[src/rtl/tank_pkg.sv]
// rtl/tank_pkg.sv - shared tank/bullet constants, state type and direction decode
package tank_pkg;

   localparam logic [3:0] DIR_NONE  = 4'b0000;
   localparam logic [3:0] DIR_UP    = 4'b0001;
   localparam logic [3:0] DIR_DOWN  = 4'b0010;
   localparam logic [3:0] DIR_LEFT  = 4'b0100;
   localparam logic [3:0] DIR_RIGHT = 4'b1000;

   localparam int TANK_SIZE   = 32;
   localparam int BULLET_SIZE = 8;
   localparam logic [9:0] PARK_POS = 10'd1000;

   typedef enum logic [1:0] {IDLE, FLY, EXPLODE, COOLDOWN} bullet_state_t;

   // Lowest set bit wins, same priority the sprite renderer uses.
   function automatic logic [3:0] decode_dir(input logic [3:0] raw);
      if (raw[0])      return DIR_UP;
      else if (raw[1]) return DIR_DOWN;
      else if (raw[2]) return DIR_LEFT;
      else if (raw[3]) return DIR_RIGHT;
      else             return DIR_NONE;
   endfunction

endpackage

[src/rtl/bullet_controller_if.sv]
// rtl/bullet_controller_if.sv - tank-side request and renderer-side bullet signals
interface bullet_controller_if;
   logic       frame_tick;
   logic       fire;
   logic [9:0] tankx;
   logic [9:0] tanky;
   logic [3:0] TankDir;
   logic       hit;
   logic [9:0] bullet_x;
   logic [9:0] bullet_y;
   logic [3:0] bullet_dir;
   logic       bullet_active;
   logic       bullet_exploding;

   modport master (
      output frame_tick, fire, tankx, tanky, TankDir, hit,
      input  bullet_x, bullet_y, bullet_dir, bullet_active, bullet_exploding
   );

   modport slave (
      input  frame_tick, fire, tankx, tanky, TankDir, hit,
      output bullet_x, bullet_y, bullet_dir, bullet_active, bullet_exploding
   );
endinterface

[src/rtl/bullet_spawn_calc.sv]
// rtl/bullet_spawn_calc.sv - spawn position of an 8x8 bullet beside a 32x32 tank
module bullet_spawn_calc
   import tank_pkg::*;
#(
   parameter int FIELD_W = 640,
   parameter int FIELD_H = 480
) (
   input  logic [9:0] tankx_i,
   input  logic [9:0] tanky_i,
   input  logic [3:0] dir_i,
   output logic [9:0] spawn_x_o,
   output logic [9:0] spawn_y_o,
   output logic       spawn_ok_o
);

   localparam logic [9:0]  CENTER = 10'((TANK_SIZE - BULLET_SIZE) / 2);
   localparam logic [9:0]  TSZ    = 10'(TANK_SIZE);
   localparam logic [9:0]  BSZ    = 10'(BULLET_SIZE);
   localparam logic [10:0] REACH  = 11'(TANK_SIZE + BULLET_SIZE);
   localparam logic [10:0] W11    = 11'(FIELD_W);
   localparam logic [10:0] H11    = 11'(FIELD_H);

   logic [10:0] tx11;
   logic [10:0] ty11;

   assign tx11 = {1'b0, tankx_i};
   assign ty11 = {1'b0, tanky_i};

   // Far-side checks use 11 bits so a tank near 1023 cannot wrap into range.
   always_comb begin
      spawn_x_o  = tankx_i;
      spawn_y_o  = tanky_i;
      spawn_ok_o = 1'b0;
      case (dir_i)
         DIR_UP: begin
            spawn_x_o  = tankx_i + CENTER;
            spawn_y_o  = tanky_i - BSZ;
            spawn_ok_o = (ty11 >= 11'(BULLET_SIZE));
         end
         DIR_DOWN: begin
            spawn_x_o  = tankx_i + CENTER;
            spawn_y_o  = tanky_i + TSZ;
            spawn_ok_o = (ty11 + REACH <= H11);
         end
         DIR_LEFT: begin
            spawn_x_o  = tankx_i - BSZ;
            spawn_y_o  = tanky_i + CENTER;
            spawn_ok_o = (tx11 >= 11'(BULLET_SIZE));
         end
         DIR_RIGHT: begin
            spawn_x_o  = tankx_i + TSZ;
            spawn_y_o  = tanky_i + CENTER;
            spawn_ok_o = (tx11 + REACH <= W11);
         end
         default: spawn_ok_o = 1'b0;
      endcase
   end

endmodule

[src/rtl/bullet_controller.sv]
// rtl/bullet_controller.sv - per-tank bullet launch, flight, explosion and cooldown
module bullet_controller
   import tank_pkg::*;
#(
   parameter int SPEED           = 4,
   parameter int FIELD_W         = 640,
   parameter int FIELD_H         = 480,
   parameter int EXPLODE_FRAMES  = 4,
   parameter int COOLDOWN_FRAMES = 8
) (
   input  logic                vga_clk,
   input  logic                reset_n,
   bullet_controller_if.slave  bif
);

   localparam logic [9:0]  SPD10   = 10'(SPEED);
   localparam logic [10:0] SPD11   = 11'(SPEED);
   localparam logic [10:0] BSZ11   = 11'(BULLET_SIZE);
   localparam logic [10:0] W11     = 11'(FIELD_W);
   localparam logic [10:0] H11     = 11'(FIELD_H);
   localparam logic [3:0]  EXP_CNT = 4'(EXPLODE_FRAMES);
   localparam logic [3:0]  CD_CNT  = 4'(COOLDOWN_FRAMES);

   bullet_state_t state_q;
   logic [9:0]    x_q;
   logic [9:0]    y_q;
   logic [3:0]    dir_q;
   logic          active_q;
   logic          exploding_q;
   logic [3:0]    cnt_q;
   logic          fire_q;

   logic          fire_edge;
   logic [3:0]    dir_dec;
   logic [9:0]    spawn_x;
   logic [9:0]    spawn_y;
   logic          spawn_ok;
   logic [9:0]    step_x_d;
   logic [9:0]    step_y_d;
   logic          step_oob;
   logic [10:0]   x11;
   logic [10:0]   y11;

   assign fire_edge = bif.fire & ~fire_q;
   assign dir_dec   = decode_dir(bif.TankDir);
   assign x11       = {1'b0, x_q};
   assign y11       = {1'b0, y_q};

   bullet_spawn_calc #(
      .FIELD_W (FIELD_W),
      .FIELD_H (FIELD_H)
   ) u_spawn (
      .tankx_i    (bif.tankx),
      .tanky_i    (bif.tanky),
      .dir_i      (dir_dec),
      .spawn_x_o  (spawn_x),
      .spawn_y_o  (spawn_y),
      .spawn_ok_o (spawn_ok)
   );

   // Next step uses the direction latched at spawn, not the live TankDir.
   always_comb begin
      step_x_d = x_q;
      step_y_d = y_q;
      step_oob = 1'b1;
      case (dir_q)
         DIR_UP: begin
            step_y_d = y_q - SPD10;
            step_oob = (y11 < SPD11);
         end
         DIR_DOWN: begin
            step_y_d = y_q + SPD10;
            step_oob = (y11 + SPD11 + BSZ11 > H11);
         end
         DIR_LEFT: begin
            step_x_d = x_q - SPD10;
            step_oob = (x11 < SPD11);
         end
         DIR_RIGHT: begin
            step_x_d = x_q + SPD10;
            step_oob = (x11 + SPD11 + BSZ11 > W11);
         end
         default: step_oob = 1'b1;
      endcase
   end

   always_ff @(posedge vga_clk) begin
      if (!reset_n) begin
         state_q     <= IDLE;
         x_q         <= PARK_POS;
         y_q         <= PARK_POS;
         dir_q       <= DIR_NONE;
         active_q    <= 1'b0;
         exploding_q <= 1'b0;
         cnt_q       <= 4'd0;
         fire_q      <= 1'b1;
      end else begin
         fire_q <= bif.fire;
         case (state_q)
            IDLE: begin
               if (fire_edge && (dir_dec != DIR_NONE)) begin
                  if (spawn_ok) begin
                     state_q  <= FLY;
                     x_q      <= spawn_x;
                     y_q      <= spawn_y;
                     dir_q    <= dir_dec;
                     active_q <= 1'b1;
                  end else begin
                     state_q <= COOLDOWN;
                     cnt_q   <= CD_CNT;
                  end
               end
            end
            FLY: begin
               if (bif.hit || (bif.frame_tick && step_oob)) begin
                  state_q     <= EXPLODE;
                  dir_q       <= DIR_NONE;
                  active_q    <= 1'b0;
                  exploding_q <= 1'b1;
                  cnt_q       <= EXP_CNT;
               end else if (bif.frame_tick) begin
                  x_q <= step_x_d;
                  y_q <= step_y_d;
               end
            end
            EXPLODE: begin
               if (bif.frame_tick) begin
                  if (cnt_q <= 4'd1) begin
                     state_q     <= COOLDOWN;
                     x_q         <= PARK_POS;
                     y_q         <= PARK_POS;
                     exploding_q <= 1'b0;
                     cnt_q       <= CD_CNT;
                  end else begin
                     cnt_q <= cnt_q - 4'd1;
                  end
               end
            end
            COOLDOWN: begin
               if (bif.frame_tick) begin
                  if (cnt_q <= 4'd1) begin
                     state_q <= IDLE;
                     cnt_q   <= 4'd0;
                  end else begin
                     cnt_q <= cnt_q - 4'd1;
                  end
               end
            end
            default: state_q <= IDLE;
         endcase
      end
   end

   assign bif.bullet_x         = x_q;
   assign bif.bullet_y         = y_q;
   assign bif.bullet_dir       = dir_q;
   assign bif.bullet_active    = active_q;
   assign bif.bullet_exploding = exploding_q;

endmodule

[src/flat_wrapper.sv]
// flat-port wrapper written by rule: the top's interface ports become plain ports
module bullet_controller_flat import tank_pkg::*;
#(
   parameter int SPEED           = 4,
   parameter int FIELD_W         = 640,
   parameter int FIELD_H         = 480,
   parameter int EXPLODE_FRAMES  = 4,
   parameter int COOLDOWN_FRAMES = 8
)
  (vga_clk, reset_n, bif_frame_tick, bif_fire, bif_tankx, bif_tanky, bif_TankDir, bif_hit, bif_bullet_x, bif_bullet_y, bif_bullet_dir, bif_bullet_active, bif_bullet_exploding);
  bullet_controller_if bif_i ();
  input  logic vga_clk;
  input  logic reset_n;
  input wire logic [$bits(bif_i.frame_tick)-1:0] bif_frame_tick;
  input wire logic [$bits(bif_i.fire)-1:0] bif_fire;
  input wire logic [$bits(bif_i.tankx)-1:0] bif_tankx;
  input wire logic [$bits(bif_i.tanky)-1:0] bif_tanky;
  input wire logic [$bits(bif_i.TankDir)-1:0] bif_TankDir;
  input wire logic [$bits(bif_i.hit)-1:0] bif_hit;
  output wire logic [$bits(bif_i.bullet_x)-1:0] bif_bullet_x;
  output wire logic [$bits(bif_i.bullet_y)-1:0] bif_bullet_y;
  output wire logic [$bits(bif_i.bullet_dir)-1:0] bif_bullet_dir;
  output wire logic [$bits(bif_i.bullet_active)-1:0] bif_bullet_active;
  output wire logic [$bits(bif_i.bullet_exploding)-1:0] bif_bullet_exploding;
  assign bif_i.frame_tick = bif_frame_tick;
  assign bif_i.fire = bif_fire;
  assign bif_i.tankx = bif_tankx;
  assign bif_i.tanky = bif_tanky;
  assign bif_i.TankDir = bif_TankDir;
  assign bif_i.hit = bif_hit;
  assign bif_bullet_x = bif_i.bullet_x;
  assign bif_bullet_y = bif_i.bullet_y;
  assign bif_bullet_dir = bif_i.bullet_dir;
  assign bif_bullet_active = bif_i.bullet_active;
  assign bif_bullet_exploding = bif_i.bullet_exploding;
  bullet_controller #(.SPEED(SPEED), .FIELD_W(FIELD_W), .FIELD_H(FIELD_H), .EXPLODE_FRAMES(EXPLODE_FRAMES), .COOLDOWN_FRAMES(COOLDOWN_FRAMES)) u_core (.vga_clk(vga_clk), .reset_n(reset_n), .bif(bif_i));
endmodule
[config.mk]
export PLATFORM = ihp-sg13g2
export DESIGN_NAME = bullet_controller_flat
export DESIGN_NICKNAME = d
export VERILOG_FILES = /design/src/rtl/tank_pkg.sv /design/src/rtl/bullet_controller_if.sv /design/src/rtl/bullet_spawn_calc.sv /design/src/rtl/bullet_controller.sv /design/src/flat_wrapper.sv
export SDC_FILE = /design/constraint.sdc
export NUM_CORES = 1
export LEC_CHECK = 0
export ABC_AREA = 1
export BUFFER_PORTS_ARGS = -buffer_cell sg13g2_buf_2
export CAP_MARGIN = 5
export CORE_MARGIN = 20
export CORE_UTILIZATION = 55
export CTS_BUF_LIST = sg13g2_buf_4 sg13g2_buf_8
export DETAILED_ROUTE_END_ITERATION = 10
export GPL_TIMING_DRIVEN = 1
export PLACE_DENSITY = 0.78
export SETUP_SLACK_MARGIN = 0.05
export SYNTH_ARGS = -nofsm -noshare
export SYNTH_HDL_FRONTEND = slang
export SYNTH_SLANG_ARGS = --single-unit
[constraint.sdc]
create_clock -name vga_clk -period 1.7 [get_ports vga_clk]
set_input_delay 0.085 -clock vga_clk [delete_from_list [all_inputs] [get_ports vga_clk]]
set_output_delay 0.085 -clock vga_clk [all_outputs]
set_load 0.01 [all_outputs]
[ihp-sg13g2_excerpts/config.mk]
# From ihp-sg13g2/config.mk (excerpt)
# A value set with ?= is a default, which the design's own settings replace.
export DONT_USE_CELLS += \
sg13g2_lgcp_1 \
sg13g2_sighold \
sg13g2_slgcp_1 \
sg13g2_dfrbp_2
export IO_PLACER_V ?= Metal2
export IO_PLACER_H ?= Metal3
export CORE_MARGIN ?= 17.5
export PLACE_DENSITY ?= 0.65
export MIN_ROUTING_LAYER    ?= Metal2
export MAX_ROUTING_LAYER    ?= Metal5
[ihp-sg13g2_excerpts/tech.lef]
# From ihp-sg13g2/lef/sg13g2_tech.lef (excerpt)
LAYER Metal2
  TYPE ROUTING ;
  DIRECTION VERTICAL ;
  PITCH 0.48 ;
  WIDTH 0.20 ;
END Metal2
LAYER Metal3
  TYPE ROUTING ;
  DIRECTION HORIZONTAL ;
  PITCH 0.42 ;
  WIDTH 0.20 ;
END Metal3
LAYER Metal4
  TYPE ROUTING ;
  DIRECTION VERTICAL ;
  PITCH 0.48 ;
  WIDTH 0.20 ;
END Metal4
LAYER Metal5
  TYPE ROUTING ;
  DIRECTION HORIZONTAL ;
  PITCH 0.42 ;
  WIDTH 0.20 ;
END Metal5
# From ihp-sg13g2/lef/sg13g2_stdcell.lef (excerpt)
SITE CoreSite
  CLASS CORE ;
  SIZE 0.48 BY 3.78 ;
END CoreSite
[ihp-sg13g2_excerpts/setRC.tcl]
# From ihp-sg13g2/setRC.tcl (excerpt)
# kohm/um and pF/um, for estimates until the routed wires are extracted.
set_layer_rc -layer Metal2 -resistance 2.53519E-03 -capacitance 1.69121E-04
set_layer_rc -layer Metal3 -resistance 1.54329E-03 -capacitance 1.82832E-04
set_layer_rc -layer Metal4 -resistance 6.31424E-04 -capacitance 1.66454E-04
set_layer_rc -layer Metal5 -resistance 6.84051E-04 -capacitance 8.57431E-05
set_wire_rc -signal -resistance 2.07259E-03 -capacitance 1.73072E-04
set_wire_rc -clock -resistance 2.48603E-03 -capacitance 1.44812E-04
[ihp-sg13g2_excerpts/cells.lib]
/* Excerpt of the cell library that the flow read, with its values unchanged. It holds, for a
   selection of cell families, the type with the most total area after synthesis of the first run.
   Some cells of the worst setup path after synthesis of the first run are included. Some of that
   path's arcs have their delay table, with only the index points near the path's slews and loads.
   Other cells, attributes and tables are omitted. */
/* ihp-sg13g2/lib/sg13g2_stdcell_typ_1p20V_25C.lib */
library (sg13g2_stdcell_typ_1p20V_25C) {
  delay_model : table_lookup;
  capacitive_load_unit (1,pf);
  leakage_power_unit : "1pW";
  time_unit : "1ns";
  voltage_unit : "1V";
  nom_temperature : 25;
  nom_voltage : 1.2;
  operating_conditions (sg13g2_stdcell_typ_1p20V_25C) {
    process : 1;
    temperature : 25;
    voltage : 1.2;
  }
  lu_table_template (TIMING_DELAY_7x7ds1) {
    variable_1 : input_net_transition;
    variable_2 : total_output_net_capacitance;
  }
  cell (sg13g2_a21oi_1) {
    area : 9.072;
    cell_leakage_power : 114.477;
    pin (Y) {
      direction : "output";
      function : "!((A1*A2)+B1)";
      max_capacitance : 0.3;
    }
    pin (A1) {
      direction : "input";
      capacitance : 0.00301392;
      rise_capacitance : 0.00298592;
      fall_capacitance : 0.00304192;
    }
    pin (A2) {
      direction : "input";
      capacitance : 0.00304949;
      rise_capacitance : 0.00309582;
      fall_capacitance : 0.00300316;
    }
    pin (B1) {
      direction : "input";
      capacitance : 0.00287829;
      rise_capacitance : 0.0029488;
      fall_capacitance : 0.00280779;
    }
  }
  cell (sg13g2_a21oi_2) {
    area : 14.5152;
    pin (Y) {
      direction : "output";
      function : "!((A1*A2)+B1)";
      max_capacitance : 0.6;
      timing () {
        related_pin : "A1";
        timing_sense : negative_unate;
        timing_type : combinational;
        cell_rise (TIMING_DELAY_7x7ds1) {
          index_1 ("0.0186, 0.0966");
          index_2 ("0.001, 0.0468");
          values ( \
            "0.0426892, 0.17852", \
            "0.0672979, 0.210893" \
          );
        }
      }
    }
    pin (A1) {
      direction : "input";
      capacitance : 0.00581304;
      rise_capacitance : 0.00575811;
      fall_capacitance : 0.00586796;
    }
    pin (A2) {
      direction : "input";
      capacitance : 0.00608028;
      rise_capacitance : 0.00617136;
      fall_capacitance : 0.0059892;
    }
    pin (B1) {
      direction : "input";
      capacitance : 0.00564011;
      rise_capacitance : 0.00578165;
      fall_capacitance : 0.00549856;
    }
  }
  cell (sg13g2_dfrbpq_1) {
    area : 48.9888;
    cell_leakage_power : 510.516;
    pin (Q) {
      direction : "output";
      function : "IQ";
      max_capacitance : 0.3;
      timing () {
        related_pin : "CLK";
        timing_sense : non_unate;
        timing_type : rising_edge;
        cell_rise (TIMING_DELAY_7x7ds1) {
          index_1 ("0.0186, 0.0966");
          index_2 ("0.001, 0.0234, 0.039");
          values ( \
            "0.156312, 0.221556, 0.264872", \
            "0.193883, 0.259702, 0.303134" \
          );
        }
      }
    }
    pin (CLK) {
      direction : "input";
      capacitance : 0.00276968;
      rise_capacitance : 0.00296935;
      fall_capacitance : 0.00253673;
    }
    pin (D) {
      direction : "input";
      capacitance : 0.00141962;
      rise_capacitance : 0.00140953;
      fall_capacitance : 0.00142972;
    }
    pin (RESET_B) {
      direction : "input";
      capacitance : 0.00508666;
      rise_capacitance : 0.00509659;
      fall_capacitance : 0.00507838;
    }
    ff (IQ,IQN) {
      clear : "RESET_B'";
      clocked_on : "CLK";
      next_state : "D";
    }
  }
  cell (sg13g2_nand2_1) {
    area : 7.2576;
    cell_leakage_power : 81.2456;
    pin (Y) {
      direction : "output";
      function : "!(A*B)";
      max_capacitance : 0.3;
    }
    pin (A) {
      direction : "input";
      capacitance : 0.00288593;
      rise_capacitance : 0.00292764;
      fall_capacitance : 0.00284422;
    }
    pin (B) {
      direction : "input";
      capacitance : 0.00297812;
      rise_capacitance : 0.00309603;
      fall_capacitance : 0.0028602;
    }
  }
  cell (sg13g2_nand2_2) {
    area : 10.8864;
    pin (Y) {
      direction : "output";
      function : "!(A*B)";
      max_capacitance : 0.6;
      timing () {
        related_pin : "A";
        timing_sense : negative_unate;
        timing_type : combinational;
        cell_rise (TIMING_DELAY_7x7ds1) {
          index_1 ("0.0186, 0.0966");
          index_2 ("0.001, 0.0468, 0.078");
          values ( \
            "0.0204448, 0.0866931, 0.130066", \
            "0.0389719, 0.129352, 0.17423" \
          );
        }
      }
    }
    pin (A) {
      direction : "input";
      capacitance : 0.00559162;
      rise_capacitance : 0.00568422;
      fall_capacitance : 0.00549903;
    }
    pin (B) {
      direction : "input";
      capacitance : 0.00571313;
      rise_capacitance : 0.00595231;
      fall_capacitance : 0.00547395;
    }
  }
  cell (sg13g2_nor2_1) {
    area : 7.2576;
    cell_leakage_power : 82.9235;
    pin (Y) {
      direction : "output";
      function : "!(A+B)";
      max_capacitance : 0.3;
    }
    pin (A) {
      direction : "input";
      capacitance : 0.00304068;
      rise_capacitance : 0.00301218;
      fall_capacitance : 0.00306918;
    }
    pin (B) {
      direction : "input";
      capacitance : 0.00291906;
      rise_capacitance : 0.00299277;
      fall_capacitance : 0.00284534;
    }
  }
  cell (sg13g2_nor2_2) {
    area : 10.8864;
    pin (Y) {
      direction : "output";
      function : "!(A+B)";
      max_capacitance : 0.3;
      timing () {
        related_pin : "A";
        timing_sense : negative_unate;
        timing_type : combinational;
        cell_rise (TIMING_DELAY_7x7ds1) {
          index_1 ("0.0186, 0.0966, 0.174");
          index_2 ("0.0234, 0.039, 0.0648");
          values ( \
            "0.106203, 0.15156, 0.226241", \
            "0.136898, 0.183051, 0.258155", \
            "0.16073, 0.209575, 0.286174" \
          );
        }
      }
    }
    pin (A) {
      direction : "input";
      capacitance : 0.00580332;
      rise_capacitance : 0.0057576;
      fall_capacitance : 0.00584904;
    }
    pin (B) {
      direction : "input";
      capacitance : 0.00560432;
      rise_capacitance : 0.00575112;
      fall_capacitance : 0.00545751;
    }
  }
  cell (sg13g2_nor2b_1) {
    area : 9.072;
    pin (Y) {
      direction : "output";
      function : "!(A+!B_N)";
      max_capacitance : 0.3;
      timing () {
        related_pin : "A";
        timing_sense : negative_unate;
        timing_type : combinational;
        cell_rise (TIMING_DELAY_7x7ds1) {
          index_1 ("0.0186, 0.0966");
          index_2 ("0.001, 0.0234");
          values ( \
            "0.035322, 0.168088", \
            "0.0582541, 0.20336" \
          );
        }
      }
    }
    pin (A) {
      direction : "input";
      capacitance : 0.00292348;
      rise_capacitance : 0.00299738;
      fall_capacitance : 0.00284958;
    }
    pin (B_N) {
      direction : "input";
      capacitance : 0.00226593;
      rise_capacitance : 0.00229613;
      fall_capacitance : 0.00223574;
    }
  }
  cell (sg13g2_nor3_2) {
    area : 16.3296;
    pin (Y) {
      direction : "output";
      function : "!(A+B+C)";
      max_capacitance : 0.6;
      timing () {
        related_pin : "B";
        timing_sense : negative_unate;
        timing_type : combinational;
        cell_fall (TIMING_DELAY_7x7ds1) {
          index_1 ("0.0186, 0.0966");
          index_2 ("0.001, 0.0468, 0.078");
          values ( \
            "0.0259962, 0.0790378, 0.113762", \
            "0.0530125, 0.125909, 0.163097" \
          );
        }
      }
    }
    pin (A) {
      direction : "input";
      capacitance : 0.00575969;
      rise_capacitance : 0.00569391;
      fall_capacitance : 0.00582547;
    }
    pin (B) {
      direction : "input";
      capacitance : 0.0057518;
      rise_capacitance : 0.00575015;
      fall_capacitance : 0.00575344;
    }
    pin (C) {
      direction : "input";
      capacitance : 0.00557185;
      rise_capacitance : 0.00574315;
      fall_capacitance : 0.00540054;
    }
  }
}
## After elaboration in Yosys (flattened, before gate mapping)

Index checks and enable logic that the tools add are counted.

| storage, ports and cells | value |
|---|---|
| logic and storage cells | 125 |
| bits in registers | 33 |

| cells by class | value |
|---|---|
| bitwise gates (word level) | 2 |
| order comparisons | 9 |
| equal/unequal tests | 23 |
| reduce and logical (&&, ||, !) cells | 16 |
| multiplexer cells | 50 |
| $add $sub $neg | 17 |

Operators with widths:

| kind | count |
|---|---|
| 10-bit one-hot mux with 3 select lines | 4 |
| 10-bit 2-to-1 mux | 10 |
| 4-bit 2-to-1 mux | 14 |
| 10-bit one-hot mux with 2 select lines | 2 |
| 10-bit by 3-bit adder with 11-bit output, second input constant | 2 |
| 10-bit by 6-bit adder with 11-bit output, second input constant | 2 |
| 11-bit by 4-bit adder with 11-bit output, second input constant | 2 |
| 10-bit by 3-bit adder with 10-bit output, second input constant | 2 |
| 10-bit by 4-bit adder with 10-bit output, second input constant | 2 |
| 10-bit by 6-bit adder with 10-bit output, second input constant | 2 |
| 10-bit by 4-bit >= comparator with 1-bit output, second input constant | 2 |
| 10-bit by 3-bit less-than comparator with 1-bit output, second input constant | 2 |
| 10-bit by 3-bit subtractor with 10-bit output, second input constant | 2 |
| 10-bit by 4-bit subtractor with 10-bit output, second input constant | 2 |
| 4-bit one-hot mux with 4 select lines | 1 |
| 8-bit AND reduction | 2 |
| 2-bit 2-to-1 mux | 7 |
| 11-bit by 10-bit > comparator with 1-bit output, second input constant | 1 |
| 11-bit by 9-bit > comparator with 1-bit output, second input constant | 1 |
| 11-bit by 10-bit less-or-equal comparator with 1-bit output, second input constant | 1 |
| 11-bit by 9-bit less-or-equal comparator with 1-bit output, second input constant | 1 |
| 2-bit by 1-bit != test with 1-bit output, second input constant | 5 |
| 2-bit != test, second input constant | 5 |
| 4-bit by 1-bit equality test with 1-bit output, second input constant | 2 |
| other kinds (25) | 41 |

## Longest topological paths before layout

Gate-level depths: netlist of the first run.

| depth | value |
|---|---|
| depth in word-level cells | 10 |
| gate-level depth with buffers | 18 |
| depth with buffers taken out | 15 |

## By module

Synthesis of the first run repeated with hierarchy kept, for this count alone.

| second synthesis, totals | value |
|---|---|
| cell total of the unflattened synthesis | 560 |
| area total of the unflattened synthesis | 6081.3 µm² |

By module, submodules not included:

| module | area an instance (µm²) | instances | cells an instance |
|---|---|---|---|
| bullet_controller | 4477.4 | 1 | 371 |
| bullet_spawn_calc | 1603.8 | 1 | 189 |

## Worst setup path after synthesis of the first run

No wires, ideal clock.

| timing path | value |
|---|---|
| path kind | register to register |
| from | reg u_core.dir_q[1], in the netlist u_core.bif.bullet_dir[1] |
| to | reg u_core.x_q[0], in the netlist u_core.bif.bullet_x[0] |
| stages on the path, launching flop included | 14 |
| clock period less this slack | 1.351 ns |
| data arrival time | 1.224 ns |
| path slack | 0.349 ns |
| buffers on the path | 0 |
| cells stage by stage | dfrbpq_1 > nand2_1 > nor2_2 > nor2_2 > nand2_1 > nand2_1 > nor2b_1 > nand3_1 > nand2_2 > nand2_2 > a21oi_2 > nand2_2 > nor2_1 > nor3_2 |

| on the way | value |
|---|---|
| word-level cells in the longest chain between the ends | 6 |
| elaborated cells on any way between the ends | 14 |
| those cells by class | eq/ne (6); mux (5); reduce/logical (3) |

Ends and longest elaborated chain:

| item | RTL line | RTL |
|---|---|---|
| start, declared | bullet_controller.sv:27 | `logic [3:0] dir_q;` |
| start signal, assigned | bullet_controller.sv:106 | `dir_q <= dir_dec;` |
| 4-bit equality test, or another cell as far along | bullet_controller.sv:66 | `case (dir_q)` |
| 1-bit one-hot mux with 4 select lines | bullet_controller.sv:66 |  |
| 1-bit logical AND | bullet_controller.sv:115 | `if (bif.hit \|\| (bif.frame_tick && step_oob)) begin` |
| 1-bit logical OR | bullet_controller.sv:115 |  |
| 2-bit != test (no line) | -- |  |
| 8-bit AND reduction (no line) | -- |  |
| end signal, assigned | bullet_controller.sv:104 | `x_q <= spawn_x;` |
| end signal, assigned | bullet_controller.sv:122 | `x_q <= step_x_d;` |
| end, declared | bullet_controller.sv:25 | `logic [9:0] x_q;` |

Parallel ways exist; a longest one is shown, timed or not. The select of a mux whose other input is x is not followed.
A chain may end at the register's enable or synchronous reset.

## Final worst setup path of the first run

| timing path | value |
|---|---|
| from | reg u_core.x_q[3], in the netlist u_core.bif.bullet_x[3] |
| to | reg u_core.y_q[4], in the netlist u_core.bif.bullet_y[4] |

| on the way | value |
|---|---|
| word-level cells in the longest chain between the ends | 8 |
| elaborated cells on any way between the ends | 9 |
| those cells by class | add/sub (2); order compare (2); eq/ne (1); mux (1); reduce/logical (3) |

Ends and longest elaborated chain:

| item | RTL line | RTL |
|---|---|---|
| 10-bit by 3-bit adder with 11-bit output | bullet_controller.sv:81 | `step_oob = (x11 + SPD11 + BSZ11 > W11);` |
| 11-bit by 4-bit adder with 11-bit output | bullet_controller.sv:81 |  |
| 11-bit by 10-bit > comparator with 1-bit output | bullet_controller.sv:81 |  |
| 1-bit one-hot mux with 4 select lines * | bullet_controller.sv:66 |  |
| 1-bit logical AND * | bullet_controller.sv:115 |  |
| 1-bit logical OR * | bullet_controller.sv:115 |  |
| 2-bit != test (no line) * | -- |  |
| 8-bit AND reduction (no line) * | -- |  |
| end signal, assigned | bullet_controller.sv:105 | `y_q <= spawn_y;` |
| end signal, assigned | bullet_controller.sv:123 | `y_q <= step_y_d;` |
| end, declared | bullet_controller.sv:26 | `logic [9:0] y_q;` |

Every way passes the cells marked *; elsewhere a longest branch is shown, timed or not.

## The excerpt's cells in the synthesized netlist of the first run

Instances and area:

| cell | count | area (µm²) |
|---|---|---|
| dfrbpq_1 | 33 | 1616.6 |
| nand2_1 | 85 | 616.9 |
| nor2_1 | 58 | 420.9 |
| a21oi_1 | 45 | 408.2 |
| nand2_2 | 23 | 250.4 |
| nor2_2 | 12 | 130.6 |
| nor2b_1 | 9 | 81.6 |
| nor3_2 | 5 | 81.6 |
| a21oi_2 | 1 | 14.5 |
| types not in the excerpt (21) | 251 | 2291.3 |
| total | 522 | 5912.9 |

## Worst setup path after synthesis of the first run, arc by arc

No wires, ideal clock.

| start of the path | value |
|---|---|
| path kind | register to register |
| launch clock arrival | 0.0000 ns |

Arc by arc:

| cell | pins | edges | input slew (ns) | fanout | load capacitance (pF) | arc delay (ns) |
|---|---|---|---|---|---|---|
| dfrbpq_1 | CLK -> Q | rise -> rise | 0.0000 | 5 | 0.0249 | 0.2165 |
| nand2_1 | B -> Y | rise -> fall | 0.1090 | 1 | 0.0058 | 0.0854 |
| nor2_2 | A -> Y | fall -> rise | 0.0547 | 7 | 0.0241 | 0.1226 |
| nor2_2 | A -> Y | rise -> fall | 0.1185 | 2 | 0.0084 | 0.0683 |
| nand2_1 | B -> Y | fall -> rise | 0.0431 | 1 | 0.0031 | 0.0410 |
| nand2_1 | B -> Y | rise -> fall | 0.0309 | 1 | 0.0028 | 0.0468 |
| nor2b_1 | A -> Y | fall -> rise | 0.0312 | 1 | 0.0031 | 0.0518 |
| nand3_1 | B -> Y | rise -> fall | 0.0471 | 1 | 0.0055 | 0.0906 |
| nand2_2 | A -> Y | fall -> rise | 0.0725 | 2 | 0.0086 | 0.0470 |
| nand2_2 | A -> Y | rise -> fall | 0.0379 | 2 | 0.0087 | 0.0507 |
| a21oi_2 | A1 -> Y | fall -> rise | 0.0415 | 8 | 0.0318 | 0.1428 |
| nand2_2 | A -> Y | rise -> fall | 0.1576 | 5 | 0.0224 | 0.1235 |
| nor2_1 | B -> Y | fall -> rise | 0.0983 | 1 | 0.0058 | 0.0894 |
| nor3_2 | B -> Y | rise -> fall | 0.0794 | 1 | 0.0014 | 0.0477 |

| at the end point | value |
|---|---|
| data arrival time | 1.2242 ns |
| required time | 1.5734 ns |
| path slack | 0.3492 ns |

==> out/results.txt, run 1 <==
First-pass GRT wire length: 21.2 mm
Main flop type after synthesis: dfrbpq_1
Remaining Overflow, GRT: 0
ANT cells: 0
Beginning of the critical path: u_core.bif.bullet_x[3]$_SDFFE_PN1P_
WL/cell: 21.4 um
Synth top area cells: dfrbpq_1 27%, nand2_1 10%, nor2_1 7.1%
Tap Count: 0
Logic gate share of total power: 51.2%
Crit path launch type: register
Port buffer count: 54
R2R Setup Slk: 0.17 ns
Fill count: 596
Post-Synthesis Cell Area: 0.00591 mm2
# rows: 26
Vias post-DR: 3600
Clk_skew: 0.00986 ns
Critical Path End: u_core.bif.bullet_y[4]$_SDFFE_PN0P_
Worst r2r path cells: 10
Clock Latency Late Sink: 0.23 ns
Pins over their fanout limit: 0
Synth top area share: 27.3%
Worst EP arrival: 1.64 ns
Die height: 144 um
RSZ-0062 raised after global routing: false
Clock network power share: 9.6%
Hold-fix buffers at CTS: 0
FMAX: 654 MHz
CTS Sinks: 33
Synth warnings: 1
TNS Setup: 0 ns
DR DRC count: 0
Initial core utilization: 58.3%
Yosys cell types: 30
First drt pass iteration count: 4
Post-layout util: 67.4%
Core area: 0.0101 mm2
Vias/cell: 5.67
Clock-pin slew on the worst setup and hold paths: 0.05 ns
Num CTS Buffers: 9
Antenna violations before repair: 0
Cells after Synth: 522
Pwr Density: 638 mW/mm2
Leakage power: 230 nW
Multi-input logic area: 0.00369 mm2
Switch share: 41.0%
Area of the die: 0.0206 mm2
Setup slack after layout: 0.170 ns
Pre-CTS setup slack: 0.0628 ns
Storage cell area: 0.00163 mm2
Crit Path Class: register to register
Routed WL: 13.6 mm
# Max-Cap Violations: 0
ANT nets after route: 0
Largest net degree at the start of global routing: 9
R2R Path Start: u_core.bif.bullet_x[3]$_SDFFE_PN1P_
Clock Path Buffers: 2
Rel. slew slack: 84.7%
Final Wtd Congestion: 0.509
P_int: 2.57 mW
Synth Register Bits: 33
Cell taking the most area after synthesis: dfrbpq_1
Die W: 144 um
Net Sw Power: 1.79 mW
I/O Pins: 55
Final Hold Fails: 0
Area Overhead vs Synth: 15.5%
WHS: 0.0254 ns
Req. time, crit path: 1.81 ns
HPWL Detailed: 11.0 mm
# setup viols final: 0
Worst Setup End Kind: register
Final Cycle Share: 90.0%
Synth cell count leaders: 85 x nand2_1, 58 x nor2_1, 55 x inv_1
CTS H-tree depth: 3
Status: finished clean
Max-slew violation count: 0
CTS tree: done
Sequential power share: 39.2%
CP max FO: 5
CTS root buf: buf_4
Count leader, synth: nand2_1
Total GRT Usage: 9.08%
Total power: 4.36 mW
Vias in the first global route: 3544
Minimum clock period: 1.53 ns
Layout cell share with drive strength beyond 1: 21.3%
Peak supply drop: 11.6 mV
Layout net count: 659
R2R Path End: u_core.bif.bullet_y[4]$_SDFFE_PN0P_
Hold Path Class: input port to register
Seq/Total Area, Yosys: 27.3%
Syn avg cell area: 11.3 um2
1st-iter DRT viols: 303
Least-Margin Pin Slew: 0.385 ns
worst max-delay path: stages, from the launching register on:
cell	delay (ns)
dfrbpq_2	0.23
nor3_1	0.20
nor3_1	0.07
o21ai_1	0.12
nand3_1	0.16
nand2_2	0.07
nand2_2	0.07
a21oi_2	0.15
buf_2	0.13
nand4_1	0.11
nor2b_2	0.11
state kept, by name, summed over array words and instances, names as in the netlist:
register and flops:
u_core.bif.bullet_active 1, u_core.bif.bullet_dir 4, u_core.bif.bullet_exploding 1, u_core.bif.bullet_x 10, u_core.bif.bullet_y 10, u_core.cnt_q 4, u_core.fire_q 1, u_core.state_q 2
cell families after synthesis:
kind of cell              share of synthesized area [%]
and+or+nand+nor                                    44.2
AOI/OAI and AO/OA                                  15.2
buffers and inverters                              10.5
DFF                                                27.3
xor gates and xnor gates                           2.70
other                                             0.123
worst min path at each step:
stage,start,to,depth (start not counted)
2_1_floorplan,reset_n,u_core.state_q[1]$_SDFFE_PN0P_,2
3_3_place_gp,bif_fire,u_core.fire_q$_SDFF_PN1_,2
3_5_place_dp,bif_fire,u_core.fire_q$_SDFF_PN1_,2
4_1_cts,bif_fire,u_core.fire_q$_SDFF_PN1_,2
5_1_grt,bif_fire,u_core.fire_q$_SDFF_PN1_,2
6_report,bif_fire,u_core.fire_q$_SDFF_PN1_,2
layout by cell type (no fill, tap or decap), types with 5 or more instances in the layout:
cell,instances
dfrbpq_1,28
buf_1,25
tiehi,33
nor2_2,15
buf_2,60
nand2_2,24
a22oi_1,7
xnor2_1,10
inv_1,62
nor3_1,15
nand2_1,84
a21oi_1,45
nand4_1,20
dfrbpq_2,5
o21ai_1,41
nor3_2,5
nor2_1,55
buf_4,11
inv_2,5
nor2b_1,9
nand2b_1,10
nand3_1,45
nor2b_2,7
metrics by stage:
step | instance area [um2] | instances
floorplan | 6150 | 554
global placement | 6580 | 614
detailed placement | 6580 | 614
CTS | 6760 | 630
global route | 6830 | 635
finish | 6830 | 635
area by class of cell:
class	instances	area share, %
multi-input combinational	404	53.9
tie	33	3.51
inverter	62	5.23
clock buffer	9	1.91
sequential	33	23.8
clock inverter	7	0.558
timing repair buffer	87	11.0
power by group through the flow:
| stage | clock network (mW) | logic, mW | registers, mW |
|---|---|---|---|
| after detailed placement | 0 | 2.16 | 1.72 |
| final | 0.418 | 2.23 | 1.71 |
| after global routing | 0.460 | 2.47 | 1.75 |
| after floorplan | 0 | 1.55 | 1.70 |
| after global placement | 0 | 2.12 | 1.71 |
| after CTS | 0.429 | 2.18 | 1.71 |
per-layer routing:
layer	vias to the layer above	wire length [um]	track usage, %
Metal5	-	20	0
Metal4	3	672	0
Metal3	109	6170	15.3
Metal2	1563	6740	21.7
Metal1	1925	-	-
repair_timing:
action | CTS | global route
endpoints found under the setup margin | 7 | 31
setup buffers | 0 | 5
gates cloned | 0 | 0
pin swaps | 0 | 5
gates resized for setup | 3 | 13
Power figures use the tool's default switching activity.
==> run 2: changes to the inputs <==
- CAP_MARGIN: 5 -> unset
- PLACE_DENSITY: 0.78 -> 0.83
==> out/results.txt, run 2 (same netlist as run 1, synthesis figures left out) <==
Pre-CTS setup slack: -0.0872 ns (-0.150 ns)
CP max FO: 5 (unchanged)
Critical path, cell by cell: nand2_1 -> nor2_1 -> nor2_2 -> nand2_1 -> nand2_1 -> nor2b_1 -> nand3_1 -> nand2_2 -> nand3_1 -> buf_1 -> nand3_1 -> buf_4 -> nand2_1 -> a21oi_1
Req. time, crit path: 1.79 ns (-0.02 ns)
Clock Latency Late Sink: 0.23 ns (about the same)
Peak supply drop: 7.77 mV (-33%)
R2R Path Start: u_core.bif.bullet_dir[0]$_SDFFE_PN0P_
Commonest non-fill, non-tap cells in the layout: 84 x nand2_1, 62 x inv_1, 57 x nor2_1, 57 x buf_2
Hold Path Class: input port to register
Pins over their fanout limit: 0 (unchanged)
# setup viols final: 0 (unchanged)
Vias post-DR: 3733 (+3.7%)
CTS root buf: buf_4
Dpl cells: 620 (+0.98%)
WL/cell: 21.4 um (-0.19%)
R2R Setup Slk: 0.16 ns (about the same)
First-pass GRT wire length: 21.3 mm (+0.68%)
Crit path launch type: register
Clk_skew: 0.00537 ns (-0.00449 ns)
Tap Count: 0 (unchanged)
Rel. slew slack: 84.2% (-0.42 points)
Clock-pin slew on the worst setup and hold paths: 0.05 ns (about the same)
DR DRC count: 0 (unchanged)
Final Hold Fails: 0 (unchanged)
Clock Path Buffers: 2 (unchanged)
Least-Margin Pin Slew: 0.395 ns (+0.0104 ns)
Post-DP Area: 0.00662 mm2 (+0.61%)
Antenna violations before repair: 0 (unchanged)
CTS Sinks: 33 (unchanged)
Worst Setup End Kind: register
Remaining Overflow, GRT: 0 (unchanged)
Num CTS Buffers: 9 (unchanged)
GR Util Metal3: 14.7% (-0.61 points)
R2R Path End: u_core.bif.bullet_dir[3]$_SDFFE_PN0P_
Port buffer count: 54 (unchanged)
Minimum clock period: 1.54 ns (+0.00961 ns)
Metal4 usage: 0.0687% (+0.069 points)
Leakage power: 223 nW (-2.8%)
1st-iter DRT viols: 221 (-27%)
First drt pass iteration count: 4 (unchanged)
I/O Pins: 55 (unchanged)
Core area: 0.0101 mm2 (unchanged)
Vias in the first global route: 3524 (-0.56%)
Layout cell share with drive strength beyond 1: 20.0% (-1.2 points)
Critical Path End: u_core.bif.bullet_dir[3]$_SDFFE_PN0P_
Slowest cell on crit path: dfrbpq_1
Total GRT Usage: 9.25% (+0.17 points)
Crit Path Class: register to register
RSZ-0062 raised after global routing: false
Status: finished clean
# rows: 26 (unchanged)
Area Overhead vs Synth: 16.9%
Layout net count: 668 (+1.4%)
Beginning of the critical path: u_core.bif.bullet_dir[0]$_SDFFE_PN0P_
Final Cycle Share: 90.6% (+0.57 points)
Total power: 4.45 mW (+2.0%)
Post-route cell area: 0.00691 mm2 (+1.2%)
Top Usage Layer GRT: Metal2
# Max-Cap Violations: 0 (unchanged)
Metal2 Usage GRT: 23.2% (+1.5 points)
Worst Path Buf+Inv: 2 (+1)
Worst EP arrival: 1.63 ns (about the same)
Critical Path Most Common Cell: nand2_1
Die height: 144 um (unchanged)
Die W: 144 um (unchanged)
Pwr Density: 643 mW/mm2 (+0.80%)
Routed WL: 13.8 mm (+1.2%)
ANT nets after route: 0 (unchanged)
ANT cells: 0 (unchanged)
Final Wtd Congestion: 0.514 (+1.0%)
Crit-path max cell delay: 0.23 ns (about the same)
Largest net degree at the start of global routing: 9 (unchanged)
Worst r2r path cells: 14 (+4)
Finished Layout Cells: 644 (+1.4%)
Hold-fix buffers at CTS: 0 (unchanged)
Initial core utilization: 58.3% (unchanged)
CTS tree: done
Most common cell after layout, fill and taps aside: nand2_1
CP top delay family: simple AND/OR/NAND/NOR gates
Setup slack after layout: 0.160 ns (-0.00960 ns)
Vias/cell: 5.80 (+2.2%)
TNS Setup: 0 ns (unchanged)
HPWL Detailed: 11.2 mm (+2.1%)
FMAX: 649 MHz (-0.62%)
Max-slew violation count: 0 (unchanged)
CTS H-tree depth: 3 (unchanged)
Area of the die: 0.0206 mm2 (unchanged)
Crit path depth: 14 (+4)
[run 2: cell type report]
type                       instances  area (um2)
fill                             587        3230
clock buffer                       9         131
tie                               33         240
clock inverter                     7        38.1
inverter                          62         357
sequential                        33        1620
multi-input combinational        404        3690
timing repair buffer              96         846
[run 2: where the power goes]
part / total, mW / internal (mW) / switching [mW]
clock: 0.415 / 0.206 / 0.208
combinational: 2.34 / 0.932 / 1.41
sequential: 1.69 / 1.48 / 0.217
[run 2: worst min-delay path by stage]
stage              from                             end  cells past startpoint
3_3_place_gp   bif_fire        u_core.fire_q$_SDFF_PN1_                      2
2_1_floorplan   reset_n  u_core.state_q[1]$_SDFFE_PN0P_                      2
3_5_place_dp   bif_fire        u_core.fire_q$_SDFF_PN1_                      2
5_1_grt        bif_fire        u_core.fire_q$_SDFF_PN1_                      2
6_report       bif_fire        u_core.fire_q$_SDFF_PN1_                      2
4_1_cts        bif_fire        u_core.fire_q$_SDFF_PN1_                      2
[run 2: routing by layer]
metal	vias to the layer above	wire, um
Metal3	167	6080
Metal1	1950	-
Metal2	1616	6770
Metal4	0	922
Metal5	-	0
[run 2: what timing repair did]
action,4_1_cts,5_1_grt
endpoints found under the setup margin,16,29
cloned,0,0
setup buffers,2,6
pin swaps,0,2
gates resized for setup,0,8
[run 2: per-stage QoR]
stage	hold WS, ns	util (%)
2_1_floorplan	0.179	-
3_3_place_gp	0.258	65.3
3_5_place_dp	0.257	65.3
4_1_cts	0.00774	67.2
5_1_grt	0.00317	68.2
6_report	0.0183	68.2
[run 2: worst reg2reg max path, stage delays in order, from the launching register on]
cell and delay (ns):
dfrbpq_1 0.23, nand2_1 0.10, nor2_1 0.10, nor2_2 0.06, nand2_1 0.05, nand2_1 0.07
nor2b_1 0.08, nand3_1 0.11, nand2_2 0.06, nand3_1 0.16, buf_1 0.12, nand3_1 0.04
buf_4 0.11, nand2_1 0.06, a21oi_1 0.07
==> run 3: changes to the inputs <==
- CORE_UTILIZATION: 55 -> 27
- CTS_BUF_LIST: sg13g2_buf_4 sg13g2_buf_8 -> unset
- PLACE_DENSITY: 0.83 -> 0.49
==> out/results.txt, run 3 (same netlist as run 1, synthesis figures left out) <==
Peak supply drop: 8.06 mV (+3.7%)
Port buffer count: 54 (unchanged)
Layout cell share with drive strength beyond 1: 20.0% (unchanged)
Dpl cells: 627 (+1.1%)
Remaining Overflow, GRT: 0 (unchanged)
Status: finished clean
DR WL Metal4: 271 um (-71%)
Total GRT Usage: 5.84% (-3.4 points)
Hold-fix buffers at CTS: 0 (unchanged)
Final Wtd Congestion: 0.514 (about the same)
Post-route cell area: 0.00697 mm2 (+0.87%)
Req. time, crit path: 1.75 ns (-0.04 ns)
1st-iter DRT viols: 209 (-5.4%)
Worst Setup End Kind: register
Least-Margin Pin Slew: 0.229 ns (-0.166 ns)
Total power: 4.66 mW (+4.9%)
P_int: 2.79 mW (+6.6%)
# rows: 38 (+46%)
Die height: 188 um (+31%)
Crit path launch type: register
Setup slack after layout: 0.202 ns (+0.0416 ns)
Core area: 0.0212 mm2 (+110%)
# setup viols final: 0 (unchanged)
Clock-pin slew on the worst setup and hold paths: 0.03 ns (-0.02 ns)
CP max FO: 8 (+3)
CTS root buf: buf_8
HPWL Detailed: 12.7 mm (+13%)
First-pass GRT wire length: 23.7 mm (+11%)
Final Hold Fails: 0 (unchanged)
Vias post-DR: 3661 (-1.9%)
Finished Layout Cells: 644 (unchanged)
Switch share: 40.2% (-0.97 points)
Layout net count: 668 (unchanged)
Clock network power share: 14.2% (+4.9 points)
Leakage power: 899 nW (+300%)
Sequential power share: 36.2% (-1.9 points)
FMAX: 667 MHz (+2.8%)
DR DRC count: 0 (unchanged)
Fill count: 1495 (+150%)
Num CTS Buffers: 9 (unchanged)
Initial core utilization: 27.9% (-30 points)
Die W: 188 um (+31%)
Tap Count: 0 (unchanged)
Max-slew violation count: 0 (unchanged)
ANT cells: 0 (unchanged)
Net Sw Power: 1.88 mW (+2.4%)
Clk_skew: 0.00531 ns (-0.0000534 ns)
RSZ-0062 raised after global routing: true
Post-layout util: 32.9% (-35 points)
# Max-Cap Violations: 0 (unchanged)
Area Overhead vs Synth: 17.9%
WL/cell: 23.8 um (+11%)
Pwr Density: 669 mW/mm2 (+4.0%)
CTS Sinks: 33 (unchanged)
Worst EP arrival: 1.55 ns (-0.08 ns)
CTS H-tree depth: 3 (unchanged)
Storage cell area: 0.00162 mm2 (unchanged)
Antenna violations before repair: 0 (unchanged)
Largest net degree at the start of global routing: 9 (unchanged)
Commonest non-fill, non-tap cells in the layout: 85 x nand2_1, 62 x inv_1, 60 x buf_2, 57 x nor2_1
I/O Pins: 55 (unchanged)
TNS Setup: 0 ns (unchanged)
Logic gate share of total power: 49.6% (-3.0 points)
Post-DP Area: 0.00668 mm2 (+0.90%)
Most common cell after layout, fill and taps aside: nand2_1
Clock Latency Late Sink: 0.18 ns (-0.05 ns)
Crit Path Class: register to register
WHS: 0.0791 ns (+0.0607 ns)
Vias in the first global route: 3628 (+3.0%)
Area of the die: 0.0353 mm2 (+71%)
Metal3 routed WL: 6.89 mm (+13%)
Minimum clock period: 1.50 ns (-0.0416 ns)
Rel. slew slack: 90.9% (+6.6 points)
Pre-CTS setup slack: 0.0698 ns (+0.157 ns)
Vias/cell: 5.68 (-1.9%)
First drt pass iteration count: 4 (unchanged)
Routed WL: 15.3 mm (+11%)
Clock Path Buffers: 2 (unchanged)
Metal2 wire length: 8.14 mm (+20%)
Pins over their fanout limit: 0 (unchanged)
ANT nets after route: 0 (unchanged)
Final Cycle Share: 88.1% (-2.4 points)
Multi-input logic area: 0.00369 mm2 (about the same)
CTS tree: done
Hold Path Class: input port to register
-- run 3: cell types whose count changed in the layout (fill, tap and decap cells not counted) --
cell / previous run / this run
buf_4: 13 / 2
buf_8: 1 / 9
buf_2: 57 / 60
nand2_1: 84 / 85
nand2_2: 24 / 23
nor3_1: 14 / 13
nor3_2: 6 / 7
-- run 3: worst max-delay path, stage by stage, from the launching register on --
cell	delay, ns
dfrbpq_1	0.20
inv_1	0.10
nor2_1	0.20
buf_1	0.18
buf_1	0.23
a21oi_1	0.07
nand2_1	0.06
o21ai_1	0.05
nand2_1	0.04
nand4_1	0.17
nand3_1	0.07
-- run 3: cell type report --
class | instances | share of cell area, %
clock buffers | 9 | 3.04
clock inverters | 7 | 0.546
inverters | 62 | 5.13
multi-input cells | 404 | 52.9
flip-flops and latches | 33 | 23.2
tie cells | 33 | 3.43
repair buffers | 96 | 11.8
-- run 3: path summary, 6_finish.rpt --
path	cells past startpoint	slack [ns]	end	start
worst max-delay path	10	0.20	u_core.bif.bullet_x[9]$_SDFFE_PN1P_	u_core.state_q[0]$_SDFFE_PN0P_
worst min-delay path	2	0.08	u_core.fire_q$_SDFF_PN1_	bif_fire
worst max register to register	10	0.20	u_core.bif.bullet_x[9]$_SDFFE_PN1P_	u_core.state_q[0]$_SDFFE_PN0P_
worst min register to register	2	0.31	u_core.bif.bullet_exploding$_SDFFE_PN0P_	u_core.bif.bullet_exploding$_SDFFE_PN0P_
-- run 3: timing repair --
action	in CTS	in global routing
endpoints found under the setup margin	1	29
pin swaps	0	1
setup buffers	0	1
hold endpoints to repair	0	0
resized for setup	1	6
-- run 3: power by group through the flow --
stage          clock network (mW)  logic, mW  registers (mW)
6_report                    0.661       2.31            1.69
5_1_grt                     0.718       2.61            1.73
4_1_cts                     0.679       2.31            1.70
3_5_place_dp                    0       2.29            1.70
3_3_place_gp                    0       2.27            1.70
2_1_floorplan                   0       1.55            1.70
-- run 3: routing by layer --
layer   global-route usage (%)  part of all wire, %  vias up
Metal3                    9.36                   45       64
Metal5                       0                0.098        -
Metal1                       -                    -     1953
Metal4                       0                  1.8        6
Metal2                    14.6                   53     1638
